$ cat config.mk
export PLATFORM = ihp-sg13g2
export DESIGN_NAME = prog_feeder_flat
export DESIGN_NICKNAME = d
export VERILOG_FILES = /design/src/rtl/proc_pkg.sv /design/src/rtl/prog_feeder_if.sv /design/src/rtl/prog_ram.sv /design/src/rtl/prog_feeder.sv /design/src/flat_wrapper.sv
export SDC_FILE = /design/constraint.sdc
export NUM_CORES = 1
export LEC_CHECK = 0
export BUFFER_PORTS_ARGS = -buffer_cell sg13g2_buf_2
export CAP_MARGIN = 25
export CORE_UTILIZATION = 35
export CTS_CLUSTER_DIAMETER = 40
export DETAILED_ROUTE_END_ITERATION = 10
export PLACE_DENSITY_LB_ADDON = 0.25
export RECOVER_POWER = 25
export SYNTH_ARGS = -nofsm -noshare
export SYNTH_HDL_FRONTEND = slang
export SYNTH_SLANG_ARGS = --single-unit
$ cat constraint.sdc
create_clock -name Clock -period 1.9 [get_ports Clock]
set_clock_uncertainty 0.1 [all_clocks]
set_input_delay 0 -clock Clock [delete_from_list [all_inputs] [get_ports Clock]]
set_output_delay 0 -clock Clock [all_outputs]
set_load 0.05 [all_outputs]
$ cat src/rtl/proc_pkg.sv
`default_nettype none
// +----------------------------------------------------------------------+
// | proc_pkg : shared constants for the 9-bit processor and its feeder   |
// | Rev 1.0                                                              |
// +----------------------------------------------------------------------+
package proc_pkg;

  localparam int n = 9;

  localparam logic [2:0] mv   = 3'b000;
  localparam logic [2:0] mvi  = 3'b001;
  localparam logic [2:0] add  = 3'b010;
  localparam logic [2:0] sub  = 3'b011;
  localparam logic [2:0] halt = 3'b111;

  localparam logic [2:0] c_ST_IDLE  = 3'd0;
  localparam logic [2:0] c_ST_FETCH = 3'd1;
  localparam logic [2:0] c_ST_ISSUE = 3'd2;
  localparam logic [2:0] c_ST_IMM   = 3'd3;
  localparam logic [2:0] c_ST_WAIT  = 3'd4;
  localparam logic [2:0] c_ST_HALT  = 3'd5;

  function automatic logic [2:0] opcode(input logic [n-1:0] word);
    return word[n-1 -: 3];
  endfunction

endpackage
`default_nettype wire

$ cat src/rtl/prog_feeder_if.sv
`default_nettype none
// +----------------------------------------------------------------------+
// | prog_feeder_if : program load, processor handshake and status bundle |
// | Rev 1.0                                                              |
// +----------------------------------------------------------------------+
interface prog_feeder_if
  import proc_pkg::*;
#(
  parameter int AW = 5
);

  logic          Go;
  logic          WrEn;
  logic [AW-1:0] WrAddr;
  logic [n-1:0]  WrData;
  logic          Done;
  logic [n-1:0]  DIN;
  logic          Run;
  logic [AW-1:0] PC;
  logic          Halted;
  logic [7:0]    InstrCount;

  modport master (
    input  Go, WrEn, WrAddr, WrData, Done,
    output DIN, Run, PC, Halted, InstrCount
  );

  modport slave (
    output Go, WrEn, WrAddr, WrData, Done,
    input  DIN, Run, PC, Halted, InstrCount
  );

endinterface
`default_nettype wire

$ cat src/rtl/prog_ram.sv
`default_nettype none
// +----------------------------------------------------------------------+
// | prog_ram : program store, one write port, registered read, no reset  |
// | Rev 1.0                                                              |
// +----------------------------------------------------------------------+
module prog_ram
  import proc_pkg::*;
#(
  parameter int AW = 5,
  parameter int W  = n
) (
  input  logic          Clock,
  input  logic          i_we,
  input  logic [AW-1:0] i_waddr,
  input  logic [W-1:0]  i_wdata,
  input  logic [AW-1:0] i_raddr,
  output logic [W-1:0]  o_rdata
);

  logic [W-1:0] r_mem [0:(2**AW)-1];

  always_ff @(posedge Clock) begin
    if (i_we) begin
      r_mem[i_waddr] <= i_wdata;
    end
    o_rdata <= r_mem[i_raddr];
  end

endmodule
`default_nettype wire

$ cat src/rtl/prog_feeder.sv
`default_nettype none
// +----------------------------------------------------------------------+
// | prog_feeder : fetches program words and issues them to the processor |
// | Rev 1.0                                                              |
// +----------------------------------------------------------------------+
module prog_feeder
  import proc_pkg::*;
#(
  parameter int AW = 5
) (
  input  logic Clock,
  input  logic Reset,
  prog_feeder_if.master bus
);

  logic [2:0]    r_state;
  logic [AW-1:0] r_pc;
  logic [7:0]    r_count;
  logic          r_mvi;
  logic [n-1:0]  r_imm;

  logic [n-1:0]  w_rdata;
  logic [2:0]    w_op;
  logic [AW-1:0] w_raddr;
  logic          w_we;

  assign w_op    = opcode(w_rdata);
  // In ISSUE the RAM is pointed at the mvi immediate; wraps past the top word.
  assign w_raddr = (r_state == c_ST_ISSUE) ? r_pc + AW'(1) : r_pc;
  assign w_we    = bus.WrEn && ((r_state == c_ST_IDLE) || (r_state == c_ST_HALT));

  prog_ram #(.AW(AW), .W(n)) u_ram (
    .Clock   (Clock),
    .i_we    (w_we),
    .i_waddr (bus.WrAddr),
    .i_wdata (bus.WrData),
    .i_raddr (w_raddr),
    .o_rdata (w_rdata)
  );

  always_ff @(posedge Clock) begin
    if (Reset) begin
      r_state <= c_ST_IDLE;
      r_pc    <= '0;
      r_count <= '0;
      r_mvi   <= 1'b0;
      r_imm   <= '0;
    end else begin
      case (r_state)
        c_ST_IDLE, c_ST_HALT: begin
          if (bus.Go) begin
            r_pc    <= '0;
            r_count <= '0;
            r_state <= c_ST_FETCH;
          end
        end
        c_ST_FETCH: r_state <= c_ST_ISSUE;
        c_ST_ISSUE: begin
          if (w_op == halt) begin
            r_state <= c_ST_HALT;
          end else begin
            if (r_count != 8'hFF) r_count <= r_count + 8'd1;
            r_mvi   <= (w_op == mvi);
            r_state <= (w_op == mvi) ? c_ST_IMM : c_ST_WAIT;
          end
        end
        c_ST_IMM: begin
          r_imm <= w_rdata;
          if (bus.Done) begin
            r_pc    <= r_pc + AW'(2);
            r_state <= c_ST_FETCH;
          end else begin
            r_state <= c_ST_WAIT;
          end
        end
        c_ST_WAIT: begin
          if (bus.Done) begin
            r_pc    <= r_pc + (r_mvi ? AW'(2) : AW'(1));
            r_state <= c_ST_FETCH;
          end
        end
        default: r_state <= c_ST_IDLE;
      endcase
    end
  end

  always_comb begin
    bus.DIN = '0;
    bus.Run = 1'b0;
    case (r_state)
      c_ST_ISSUE: begin
        bus.DIN = w_rdata;
        bus.Run = (w_op != halt);
      end
      c_ST_IMM:  bus.DIN = w_rdata;
      c_ST_WAIT: bus.DIN = r_mvi ? r_imm : '0;
      default:   bus.DIN = '0;
    endcase
  end

  assign bus.PC         = r_pc;
  assign bus.Halted     = (r_state == c_ST_HALT);
  assign bus.InstrCount = r_count;

endmodule
`default_nettype wire

$ cat src/flat_wrapper.sv
// flat-port wrapper written by rule: the top's interface ports become plain ports
module prog_feeder_flat import proc_pkg::*;
#(
  parameter int AW = 5
)
  (Clock, Reset, bus_Go, bus_WrEn, bus_WrAddr, bus_WrData, bus_Done, bus_DIN, bus_Run, bus_PC, bus_Halted, bus_InstrCount);
  prog_feeder_if #(.AW(AW)) bus_i ();
  input  logic Clock;
  input  logic Reset;
  input wire logic [$bits(bus_i.Go)-1:0] bus_Go;
  input wire logic [$bits(bus_i.WrEn)-1:0] bus_WrEn;
  input wire logic [$bits(bus_i.WrAddr)-1:0] bus_WrAddr;
  input wire logic [$bits(bus_i.WrData)-1:0] bus_WrData;
  input wire logic [$bits(bus_i.Done)-1:0] bus_Done;
  output wire logic [$bits(bus_i.DIN)-1:0] bus_DIN;
  output wire logic [$bits(bus_i.Run)-1:0] bus_Run;
  output wire logic [$bits(bus_i.PC)-1:0] bus_PC;
  output wire logic [$bits(bus_i.Halted)-1:0] bus_Halted;
  output wire logic [$bits(bus_i.InstrCount)-1:0] bus_InstrCount;
  assign bus_i.Go = bus_Go;
  assign bus_i.WrEn = bus_WrEn;
  assign bus_i.WrAddr = bus_WrAddr;
  assign bus_i.WrData = bus_WrData;
  assign bus_i.Done = bus_Done;
  assign bus_DIN = bus_i.DIN;
  assign bus_Run = bus_i.Run;
  assign bus_PC = bus_i.PC;
  assign bus_Halted = bus_i.Halted;
  assign bus_InstrCount = bus_i.InstrCount;
  prog_feeder #(.AW(AW)) u_core (.Clock(Clock), .Reset(Reset), .bus(bus_i));
endmodule
==> impl_metrics.py, run 1 <==
metrics = {
    "floorplan": {
        "start_util": 0.357,
        "coreArea_sq_um": 90600,
        "die_area_sq_um": 115000,
        "fp.dieW_um": 339,
        "pin_count": 43,
        "n_tap_cell": 0,
        "die_h_um": 339,
        "fp-row-count": 79,
    },
    "place": {
        "port_buffers": 42,
        "pre_cts_slack_ns": -0.0535,
        "place_hpwl_um": 55500,
        "place.gp.congestion": 0.500,
    },
    "status": {
        "outcome": "finished with violations",
        "failed_checks": "max-fanout violations",
    },
    "timing": {
        "report.final.slew_viol_count": 0,
        "setup_viol": 0,
        "fin_crit_sh": 0.985,
        "holdWs_ns": 0.0719,
        "post-route-min-period_ns": 1.87,
        "finalHoldViolations": 0,
        "drv_fanout": 1,
        "clock.fmax_mhz": 534,
        "max_slew.worst_pin.slew_ns": 0.456,
        "setup_ws_ns": 0.0283,
        "maxSlewHeadroom": 0.818,
    },
    "worst_setup_path": {
        "worst_setup_path_start_kind": "flop",
        "cp-end-kind": "flop",
        "worstReg2RegStart": "u_core.r_state[2]",
        "critical_path.max_fanout": 8,
        "reg2reg_depth": 9,
        "startpoint": "u_core.r_state[2]",
        "crit_path_end": "u_core.u_ram.r_mem[13][3]",
        "reg2reg_slack_ns": 0.03,
        "worst_ep_arrival_time_ns": 1.98,
        "r2r_end": "u_core.u_ram.r_mem[13][3]",
        "crit_required_ns": 2.01,
        "path_class": "flop to flop",
    },
    "global_routing": {
        "gr-usage-all-layers": 0.0812,
        "grt_pass1_wl_um": 106000,
        "grt_overflow": 0,
        "grt_max_degree": 17,
        "antenna_found_initial": 0,
        "grt_pass1_vias": 14000,
    },
    "routing": {
        "drc": 0,
        "dr.first_iter.drc_count": 771,
        "wl_per_cell_um": 32.3,
        "viasPerCell": 5.97,
        "drt_wl_total_um": 72500,
        "ant_nets": 0,
        "vias": 13400,
        "dr.pass1.iters": 4,
    },
    "synth": {
        "ys_seq_area_frac": 0.490,
        "synth_warnings": 1,
        "synth.area.top_cells": "dfrbpq_1, mux2_1, mux4_1, nand2_1, o21ai_1",
        "yosys.cell_types.count": 39,
        "syn_area_sq_um": 32300,
        "syn_inst": 1593,
        "yosysTopAreaCellShare": 0.490,
        "ys.flop_type": "dfrbpq_1",
        "synth-seq-cells": 323,
        "synth.largest_area_cell": "dfrbpq_1",
        "synth.avg_cell_area_sq_um": 20.3,
    },
    "final_layout": {
        "drive_gt1_frac": 0.147,
        "final_nets": 2191,
        "final.fill_count": 5119,
        "multi_input_area_sq_um": 14300,
        "seq_area_sq_um": 15800,
        "antennaDiodeCount": 0,
        "area_delta_synth_final_pct": 30.1,
    },
    "pwr": {
        "p_per_area_nw_per_um2": 662,
        "power_switching_uw": 5250,
        "p_total_uw": 27800,
        "p_int_uw": 22600,
        "leakage_uw": 3.37,
        "comb_power_share": 0.106,
        "clkPwrFrac": 0.460,
        "switching_share": 0.189,
        "peakVddDrop_uv": 13300,
        "seqPwrFrac": 0.434,
    },
    "clock_tree": {
        "cts-root-buf": "buf_16",
        "clock-sinks": 323,
        "h-tree-depth": 4,
        "cts_inserted_buffers": 99,
        "clk_pin_slew_ns": 0.02,
        "clock_latency_ns": 0.33,
        "cts_tree": "built",
        "clock_path_buffers": 3,
    },
    "flow_run": {
        "cap_viol_max_count": 0,
    },
    "min_path": {
        "hold_class": "primary input to flop",
    },
}
flip-flops by register name, summed over array words and instances (netlist names):
register / count
u_core.r_imm: 9
u_core.bus.PC: 5
u_core.r_mvi: 1
u_core.bus.InstrCount: 8
u_core.r_state: 3
u_core.u_ram.o_rdata: 9
u_core.u_ram.r_mem: 288
worst min-delay path by stage:
stage	depth (start not counted)	slack [ns]	startpoint	end
final	3	0.07	Reset	u_core.r_imm[6]
after global routing	3	0.008	Reset	u_core.r_imm[6]
after CTS	5	0.006	bus_WrAddr[2]	u_core.u_ram.r_mem[3][8]
after detailed placement	2	0.03	Reset	u_core.r_imm[6]
after global placement	2	0.03	Reset	u_core.r_imm[6]
after floorplan	3	0.08	bus_WrData[7]	u_core.u_ram.r_mem[29][7]
cell usage after synthesis (13+ instances only):
cell type / count
nor4_1: 14
nand2_1: 113
inv_1: 44
a221oi_1: 30
a22oi_1: 28
a21o_1: 13
mux2_1: 331
nand2b_1: 24
nor3_1: 26
and2_1: 36
buf_8: 18
dfrbpq_1: 323
mux4_1: 58
nand3_1: 61
buf_2: 70
nor2_1: 74
o21ai_1: 87
buf_1: 81
a21oi_1: 59
buf_4: 19
power by group through the flow:
stage / combinational [uW] / sequential (uW) / clock (uW)
6_report: 2960 / 12100 / 12800
5_1_grt: 3220 / 12200 / 13200
4_1_cts: 2930 / 12100 / 12900
3_5_place_dp: 2870 / 12100 / 0
3_3_place_gp: 2840 / 12100 / 0
2_1_floorplan: 2180 / 11800 / 0
stage by stage:
step	setup TNS, ns	area [sq um]	utilization	instances
2_1_floorplan	0	34600	-	1915
3_3_place_gp	-0.0451	35700	0.394	2043
3_5_place_dp	-0.0940	35700	0.394	2043
4_1_cts	0	41900	0.462	2234
5_1_grt	-0.120	42000	0.464	2243
6_report	0	42000	0.464	2243
cells in the final DEF (no fill, tap or decap), types with 9 or more instances in the layout:
| cell | netlist | layout |
|---|---|---|
| nor3_1 | 26 | 25 |
| a21oi_1 | 59 | 59 |
| buf_16 | 0 | 117 |
| a221oi_1 | 30 | 30 |
| and2_1 | 36 | 36 |
| buf_8 | 18 | 39 |
| inv_1 | 44 | 63 |
| a22oi_1 | 28 | 28 |
| o21ai_1 | 87 | 87 |
| mux2_1 | 331 | 331 |
| nand2b_1 | 24 | 24 |
| tiehi | 1 | 323 |
| buf_4 | 19 | 20 |
| dlygate4sd3_1 | 0 | 17 |
| xnor2_1 | 9 | 9 |
| nor2_2 | 6 | 9 |
| nand3_1 | 61 | 61 |
| buf_1 | 81 | 187 |
| mux4_1 | 58 | 58 |
| nand4_1 | 10 | 10 |
| nand2_1 | 113 | 111 |
| nor4_1 | 14 | 14 |
| nor2_1 | 74 | 71 |
| dfrbpq_1 | 323 | 320 |
| inv_2 | 2 | 21 |
| buf_2 | 70 | 95 |
| a21o_1 | 13 | 13 |
| and3_1 | 10 | 10 |
timing repair:
item	4_1_cts	5_1_grt
hold endpoints to repair	101	0
setup buffers	2	10
pin swaps	1	12
hold buffers	17	0
endpoints found under the setup margin	5	149
resized for setup	2	25
cell type report:
| class | instances | area share |
|---|---|---|
| Sequential cell | 323 | 0.377 |
| Clock inverter | 41 | 0.00656 |
| Tie cell | 323 | 0.0558 |
| Inverter | 47 | 0.00626 |
| Multi-Input combinational cell | 1034 | 0.340 |
| Clock buffer | 131 | 0.134 |
| Timing Repair Buffer | 344 | 0.0803 |
layer usage:
metal   part of all wire  GRT usage  wire length (um)  vias to the layer above
Metal1                 -          -                 -                     6889
Metal3              0.48      0.142             34900                      293
Metal2              0.49      0.185             35500                     6189
Metal5            0.0017          0               120                        -
Metal4             0.027   0.000879              1930                        9
worst max-delay path, cell delays in order (launching register included):
cell	delay [ns]
dfrbpq_2	0.20
buf_8	0.08
xor2_1	0.12
nor3_2	0.13
buf_8	0.11
and2_1	0.13
nand3_1	0.21
nor2_1	0.33
buf_8	0.18
mux2_1	0.16
cells by family after synthesis:
kind of cell	Yosys count	synth area share
AND/OR/NAND/NOR	416	0.113
multiplexers	389	0.254
flip-flops	323	0.490
buffers and inverters	235	0.0677
AO/OA/AOI/OAI	219	0.0699
XOR/XNOR	10	0.00449
other	1	0.000225
Note: power is estimated with default switching activity, not from simulation.
==> run 2, diff against run 1 <==
Settings changed: CORE_MARGIN from default to 22, CTS_BUF_LIST from default to sg13g2_buf_16.
==> impl_metrics.py, run 2 (synthesis gave the netlist of run 1 again) <==
metrics = {
    "status": {
        "outcome": "finished with violations",
        "failed_checks": "max-fanout violations",
    },
    "floorplan": {
        "n_tap_cell": 0,
        "start_util": 0.352,
        "die_area_sq_um": 121000,
        "fp.dieW_um": 348,
        "coreArea_sq_um": 91700,
        "die_h_um": 348,
        "fp-row-count": 80,
        "pin_count": 43,
    },
    "clock_tree": {
        "cts_tree": "built",
        "clk_pin_slew_ns": 0.02,
        "clock_latency_ns": 0.32,
        "cts-root-buf": "buf_16",
        "cts_inserted_buffers": 92,
        "h-tree-depth": 4,
        "clock_path_buffers": 3,
        "clock-sinks": 323,
    },
    "routing": {
        "drt_wl_total_um": 71800,
        "wl_per_cell_um": 32.6,
        "viasPerCell": 6.04,
        "dr.first_iter.drc_count": 671,
        "wl_metal3_um": 34000,
        "vias": 13300,
        "dr.pass1.iters": 4,
        "ant_nets": 0,
        "wl_metal2_um": 35500,
        "drc": 0,
        "metal4_wirelength_um": 2360,
    },
    "timing": {
        "fin_crit_sh": 0.960,
        "report.final.slew_viol_count": 0,
        "max_slew.worst_pin.slew_ns": 0.416,
        "rsz0062_at_grt": "true",
        "post-route-min-period_ns": 1.82,
        "setup_ws_ns": 0.0767,
        "setup_viol": 0,
        "clock.fmax_mhz": 548,
        "maxSlewHeadroom": 0.834,
        "drv_fanout": 1,
        "finalHoldViolations": 0,
    },
    "global_routing": {
        "use_metal4": 0.00136,
        "grt_pass1_vias": 14000,
        "grt_pass1_wl_um": 106000,
        "gr-usage-all-layers": 0.0774,
        "grt_overflow": 0,
        "metal3_usage": 0.131,
        "grt_max_degree": 17,
        "grt_use_metal2": 0.182,
        "grt-busiest-layer": "Metal2",
        "antenna_found_initial": 0,
    },
    "pwr": {
        "clkPwrFrac": 0.424,
        "peakVddDrop_uv": 14600,
        "p_int_uw": 20900,
        "p_per_area_nw_per_um2": 633,
        "power_switching_uw": 5060,
        "comb_power_share": 0.112,
        "leakage_uw": 3.46,
        "seqPwrFrac": 0.464,
        "switching_share": 0.195,
    },
    "worst_setup_path": {
        "crit_required_ns": 1.99,
        "critical_path.max_fanout": 7,
        "worst_setup_path_start_kind": "flop",
        "worst_ep_arrival_time_ns": 1.91,
        "reg2reg_depth": 11,
        "worstReg2RegStart": "u_core.r_state[1]",
        "cp-end-kind": "flop",
        "path_class": "flop to flop",
        "startpoint": "u_core.r_state[1]",
    },
    "place": {
        "placed_area_sq_um": 35500,
        "place.gp.congestion": 0.503,
        "pre_cts_slack_ns": -0.169,
        "place_hpwl_um": 55600,
        "port_buffers": 42,
    },
    "final_layout": {
        "final_util": 0.447,
        "final_common_cell": "mux2_1",
        "final_cell_area_sq_um": 41000,
        "layout_common_cells": "mux2_1, tiehi, dfrbpq_1",
        "largest_reg_flops": 288,
        "drive_gt1_frac": 0.135,
        "final_nets": 2167,
        "biggestRegsByFlops": "u_core.u_ram.r_mem: 288 flops, u_core.r_imm: 9 flops, u_core.u_ram.o_rdata: 9 flops",
        "antennaDiodeCount": 0,
        "largest-register": "u_core.u_ram.r_mem",
        "area_delta_synth_final_pct": 26.8,
    },
    "min_path": {
        "hold_class": "primary input to flop",
        "holdPathStages": 5,
        "min_from": "bus_WrAddr[2]",
    },
    "flow_run": {
        "cap_viol_max_count": 0,
    },
}
## run 2: timing repair
| item | CTS | global route |
|---|---|---|
| hold endpoints to repair | 103 | 0 |
| endpoints found under the setup margin | 4 | 48 |
| pin swaps | 2 | 7 |
| setup buffers | 3 | 4 |
| hold buffers | 18 | 0 |
| resized for setup | 2 | 13 |
## run 2: worst max-delay path: stages, from the launching register on
cell and delay, ns:
dfrbpq_1 0.19, nor2b_2 0.16, buf_2 0.14, and2_1 0.13, nor2_2 0.05, buf_8 0.10
buf_8 0.09, mux4_1 0.19, a22oi_1 0.08, buf_4 0.12, a221oi_1 0.26, a21oi_2 0.08
## run 2: area by class of cell
type,instances,area (sq um)
clock buffer,101,4580
clock inverter,52,468
fill,5352,50800
inverter,47,265
multi-input combinational,1034,14300
sequential,323,15800
tie,323,2340
timing repair buffer,327,3190
## run 2: worst paths after layout
kind / endpoint / slack [ns]
setup / recovery: u_core.u_ram.o_rdata[5] / 0.08
hold / removal: u_core.u_ram.r_mem[25][7] / 0.08
setup reg to reg: u_core.u_ram.o_rdata[5] / 0.08
hold reg to reg: u_core.r_imm[6] / 0.20
## run 2: metrics by stage
stage | hold WS (ns) | TNS (ns) | cells | power [uW]
4_1_cts | 0.0315 | -0.0263 | 2203 | 26000
3_3_place_gp | 0.106 | -0.222 | 2029 | 14900
6_report | 0.0792 | 0 | 2207 | 25900
2_1_floorplan | 0.0850 | 0 | 1915 | 14000
5_1_grt | 0.0668 | -0.0810 | 2207 | 26800
3_5_place_dp | 0.0987 | -0.338 | 2029 | 14900
## run 2: power groups by stage
stage | logic [uW] | registers (uW) | clock network [uW]
after floorplan | 2180 | 11800 | 0
after global placement | 2780 | 12100 | 0
after detailed placement | 2800 | 12100 | 0
after CTS | 2870 | 12100 | 11100
after global routing | 3150 | 12200 | 11400
final | 2900 | 12100 | 11000
## run 2: routing by layer
layer | part of all wire | vias to the layer above
Metal3 | 0.47 | 353
Metal4 | 0.033 | 0
Metal5 | 0 | -
Metal2 | 0.49 | 6159
Metal1 | - | 6829
==> run 3, diff against run 2 <==
Settings changed: CTS_BUF_LIST sg13g2_buf_16 to default.
Clock period 1.9 ns to 1.7 ns, I/O delays scaled along.
==> impl_metrics.py, run 3 (synthesis gave the netlist of run 1 again) <==
metrics = {
    "pwr": {
        "p_int_uw": 23800,
        "clkPwrFrac": 0.428,
        "peakVddDrop_uv": 9870,
        "seqPwrFrac": 0.460,
        "power_switching_uw": 5620,
        "p_per_area_nw_per_um2": 699,
        "switching_share": 0.191,
        "leakage_uw": 3.43,
        "comb_power_share": 0.112,
    },
    "final_layout": {
        "antennaDiodeCount": 0,
        "area_delta_synth_final_pct": 30.2,
        "final.fill_count": 5257,
        "multi_input_area_sq_um": 14300,
        "instances_no_fill": 2242,
        "seq_area_sq_um": 15800,
        "final_util": 0.458,
        "final_common_cell": "mux2_1",
        "drive_gt1_frac": 0.163,
        "largest-register": "u_core.u_ram.r_mem",
        "largest_reg_flops": 288,
        "biggestRegsByFlops": "u_core.u_ram.r_mem: 288 flops, u_core.r_imm: 9 flops, u_core.u_ram.o_rdata: 9 flops",
        "layout_common_cells": "mux2_1, tiehi, dfrbpq_1",
        "final_nets": 2206,
    },
    "floorplan": {
        "pin_count": 43,
        "start_util": 0.352,
        "fp-row-count": 80,
        "die_h_um": 348,
        "die_area_sq_um": 121000,
        "coreArea_sq_um": 91700,
        "fp.dieW_um": 348,
        "n_tap_cell": 0,
    },
    "worst_setup_path": {
        "reg2reg_depth": 9,
        "crit_family": "compound AO/OA/AOI/OAI gates",
        "r2r_end": "u_core.u_ram.o_rdata[0]",
        "worstReg2RegStart": "u_core.r_state[1]",
        "critPathSlowestCell": "a221oi_1",
        "reg2reg_slack_ns": -0.15,
        "critical_path.max_fanout": 4,
        "slowest_delay_ns": 0.33,
        "cp-end-kind": "flop",
        "crit_required_ns": 1.78,
        "worst_ep_arrival_time_ns": 1.93,
        "path_class": "flop to flop",
        "worst_setup_path_start_kind": "flop",
        "cp_cell_sequence": "nor2b_2, buf_2, nand3_1, xnor2_1, buf_8, mux2_1, a21o_1, a221oi_1, a21oi_2",
        "path_buf_inv": 2,
    },
    "routing": {
        "wl_per_cell_um": 32.9,
        "dr.pass1.iters": 4,
        "ant_nets": 0,
        "dr.first_iter.drc_count": 672,
        "vias": 13500,
        "drc": 0,
        "drt_wl_total_um": 73700,
        "viasPerCell": 6.04,
    },
    "clock_tree": {
        "h-tree-depth": 4,
        "cts_tree": "built",
        "clock_latency_ns": 0.32,
        "clock_path_buffers": 3,
        "cts_inserted_buffers": 94,
        "cts-root-buf": "buf_16",
        "clock-sinks": 323,
        "clk_pin_slew_ns": 0.02,
    },
    "global_routing": {
        "grt_overflow": 0,
        "grt_pass1_vias": 14100,
        "grt_pass1_wl_um": 108000,
        "antenna_found_initial": 0,
        "grt_max_degree": 17,
        "gr-usage-all-layers": 0.0790,
    },
    "timing": {
        "report.final.slew_viol_count": 0,
        "fin_crit_sh": 1.09,
        "holdWs_ns": 0.0921,
        "setup_viol": 74,
        "setup_ws_ns": -0.152,
        "max_slew.worst_pin.slew_ns": 0.424,
        "drv_fanout": 1,
        "rsz0062_at_grt": "true",
        "clock.fmax_mhz": 540,
        "finalHoldViolations": 0,
        "post-route-min-period_ns": 1.85,
        "maxSlewHeadroom": 0.831,
    },
    "place": {
        "dp_cells": 2059,
        "place_hpwl_um": 57400,
        "port_buffers": 42,
        "place.gp.congestion": 0.494,
    },
    "flow_run": {
        "cap_viol_max_count": 0,
    },
    "min_path": {
        "hold_class": "primary input to flop",
        "min_to": "u_core.u_ram.r_mem[4][3]",
        "min_from": "bus_WrAddr[2]",
        "holdPathStages": 6,
    },
    "status": {
        "outcome": "finished with violations",
        "failed_checks": "max-fanout violations, negative setup slack",
    },
}
[run 3: layer usage]
layer   vias up  routed length, um  GRT usage
Metal1     6927                  -          -
Metal2     6247              36600      0.186
Metal3      358              34400      0.133
Metal4        4               2610    0.00168
Metal5        -                 35          0
[run 3: tightest hold or removal path, delay by kind of cell]
kind / cells / cell delay, ns
simple gates: 3 / 0.19
buf+inv: 2 / 0.15
mux: 1 / 0.10
[run 3: cell type report]
| class | count | share of cell area |
|---|---|---|
| clock inverter | 36 | 0.00639 |
| timing repair buffer | 364 | 0.0989 |
| tie | 323 | 0.0557 |
| clock buffer | 115 | 0.115 |
| multi-input combinational | 1034 | 0.341 |
| sequential | 323 | 0.376 |
| inverter | 47 | 0.00626 |
[run 3: what timing repair did]
item	CTS	global route
gates resized for setup	17	42
hold buffers	17	0
endpoints found under the setup margin	35	137
hold endpoints to repair	110	0
pin swaps	13	21
setup buffers	7	9
[run 3: metrics by stage]
stage	worst slack (ns)	setup TNS (ns)	power [uW]	cell area, sq um
floorplan	0.0497	0	15700	34600
global placement	-0.251	-0.925	16700	36400
detailed placement	-0.230	-1.00	16800	36400
CTS	-0.157	-1.06	29500	41900
global route	-0.228	-18.23	30300	42100
finish	-0.152	-4.04	29400	42100
[run 3: worst max path at each step]
stage / start / slack, ns / depth (start not counted) / to
after floorplan: u_core.bus.PC[0] / 0.05 / 12 / u_core.u_ram.o_rdata[0]
after global placement: u_core.bus.PC[0] / -0.25 / 10 / u_core.u_ram.o_rdata[0]
after detailed placement: u_core.bus.PC[2] / -0.23 / 9 / u_core.u_ram.o_rdata[6]
final: u_core.r_state[1] / -0.15 / 9 / u_core.u_ram.o_rdata[0]
after global routing: u_core.r_state[1] / -0.23 / 9 / u_core.u_ram.o_rdata[0]
after CTS: u_core.r_state[1] / -0.16 / 9 / u_core.u_ram.o_rdata[0]
[run 3: power groups by stage]
stage | clock (uW) | combinational, uW | sequential (uW)
3_3_place_gp | 0 | 3170 | 13600
6_report | 12600 | 3300 | 13500
4_1_cts | 12700 | 3270 | 13500
2_1_floorplan | 0 | 2440 | 13200
3_5_place_dp | 0 | 3200 | 13600
5_1_grt | 13000 | 3590 | 13700
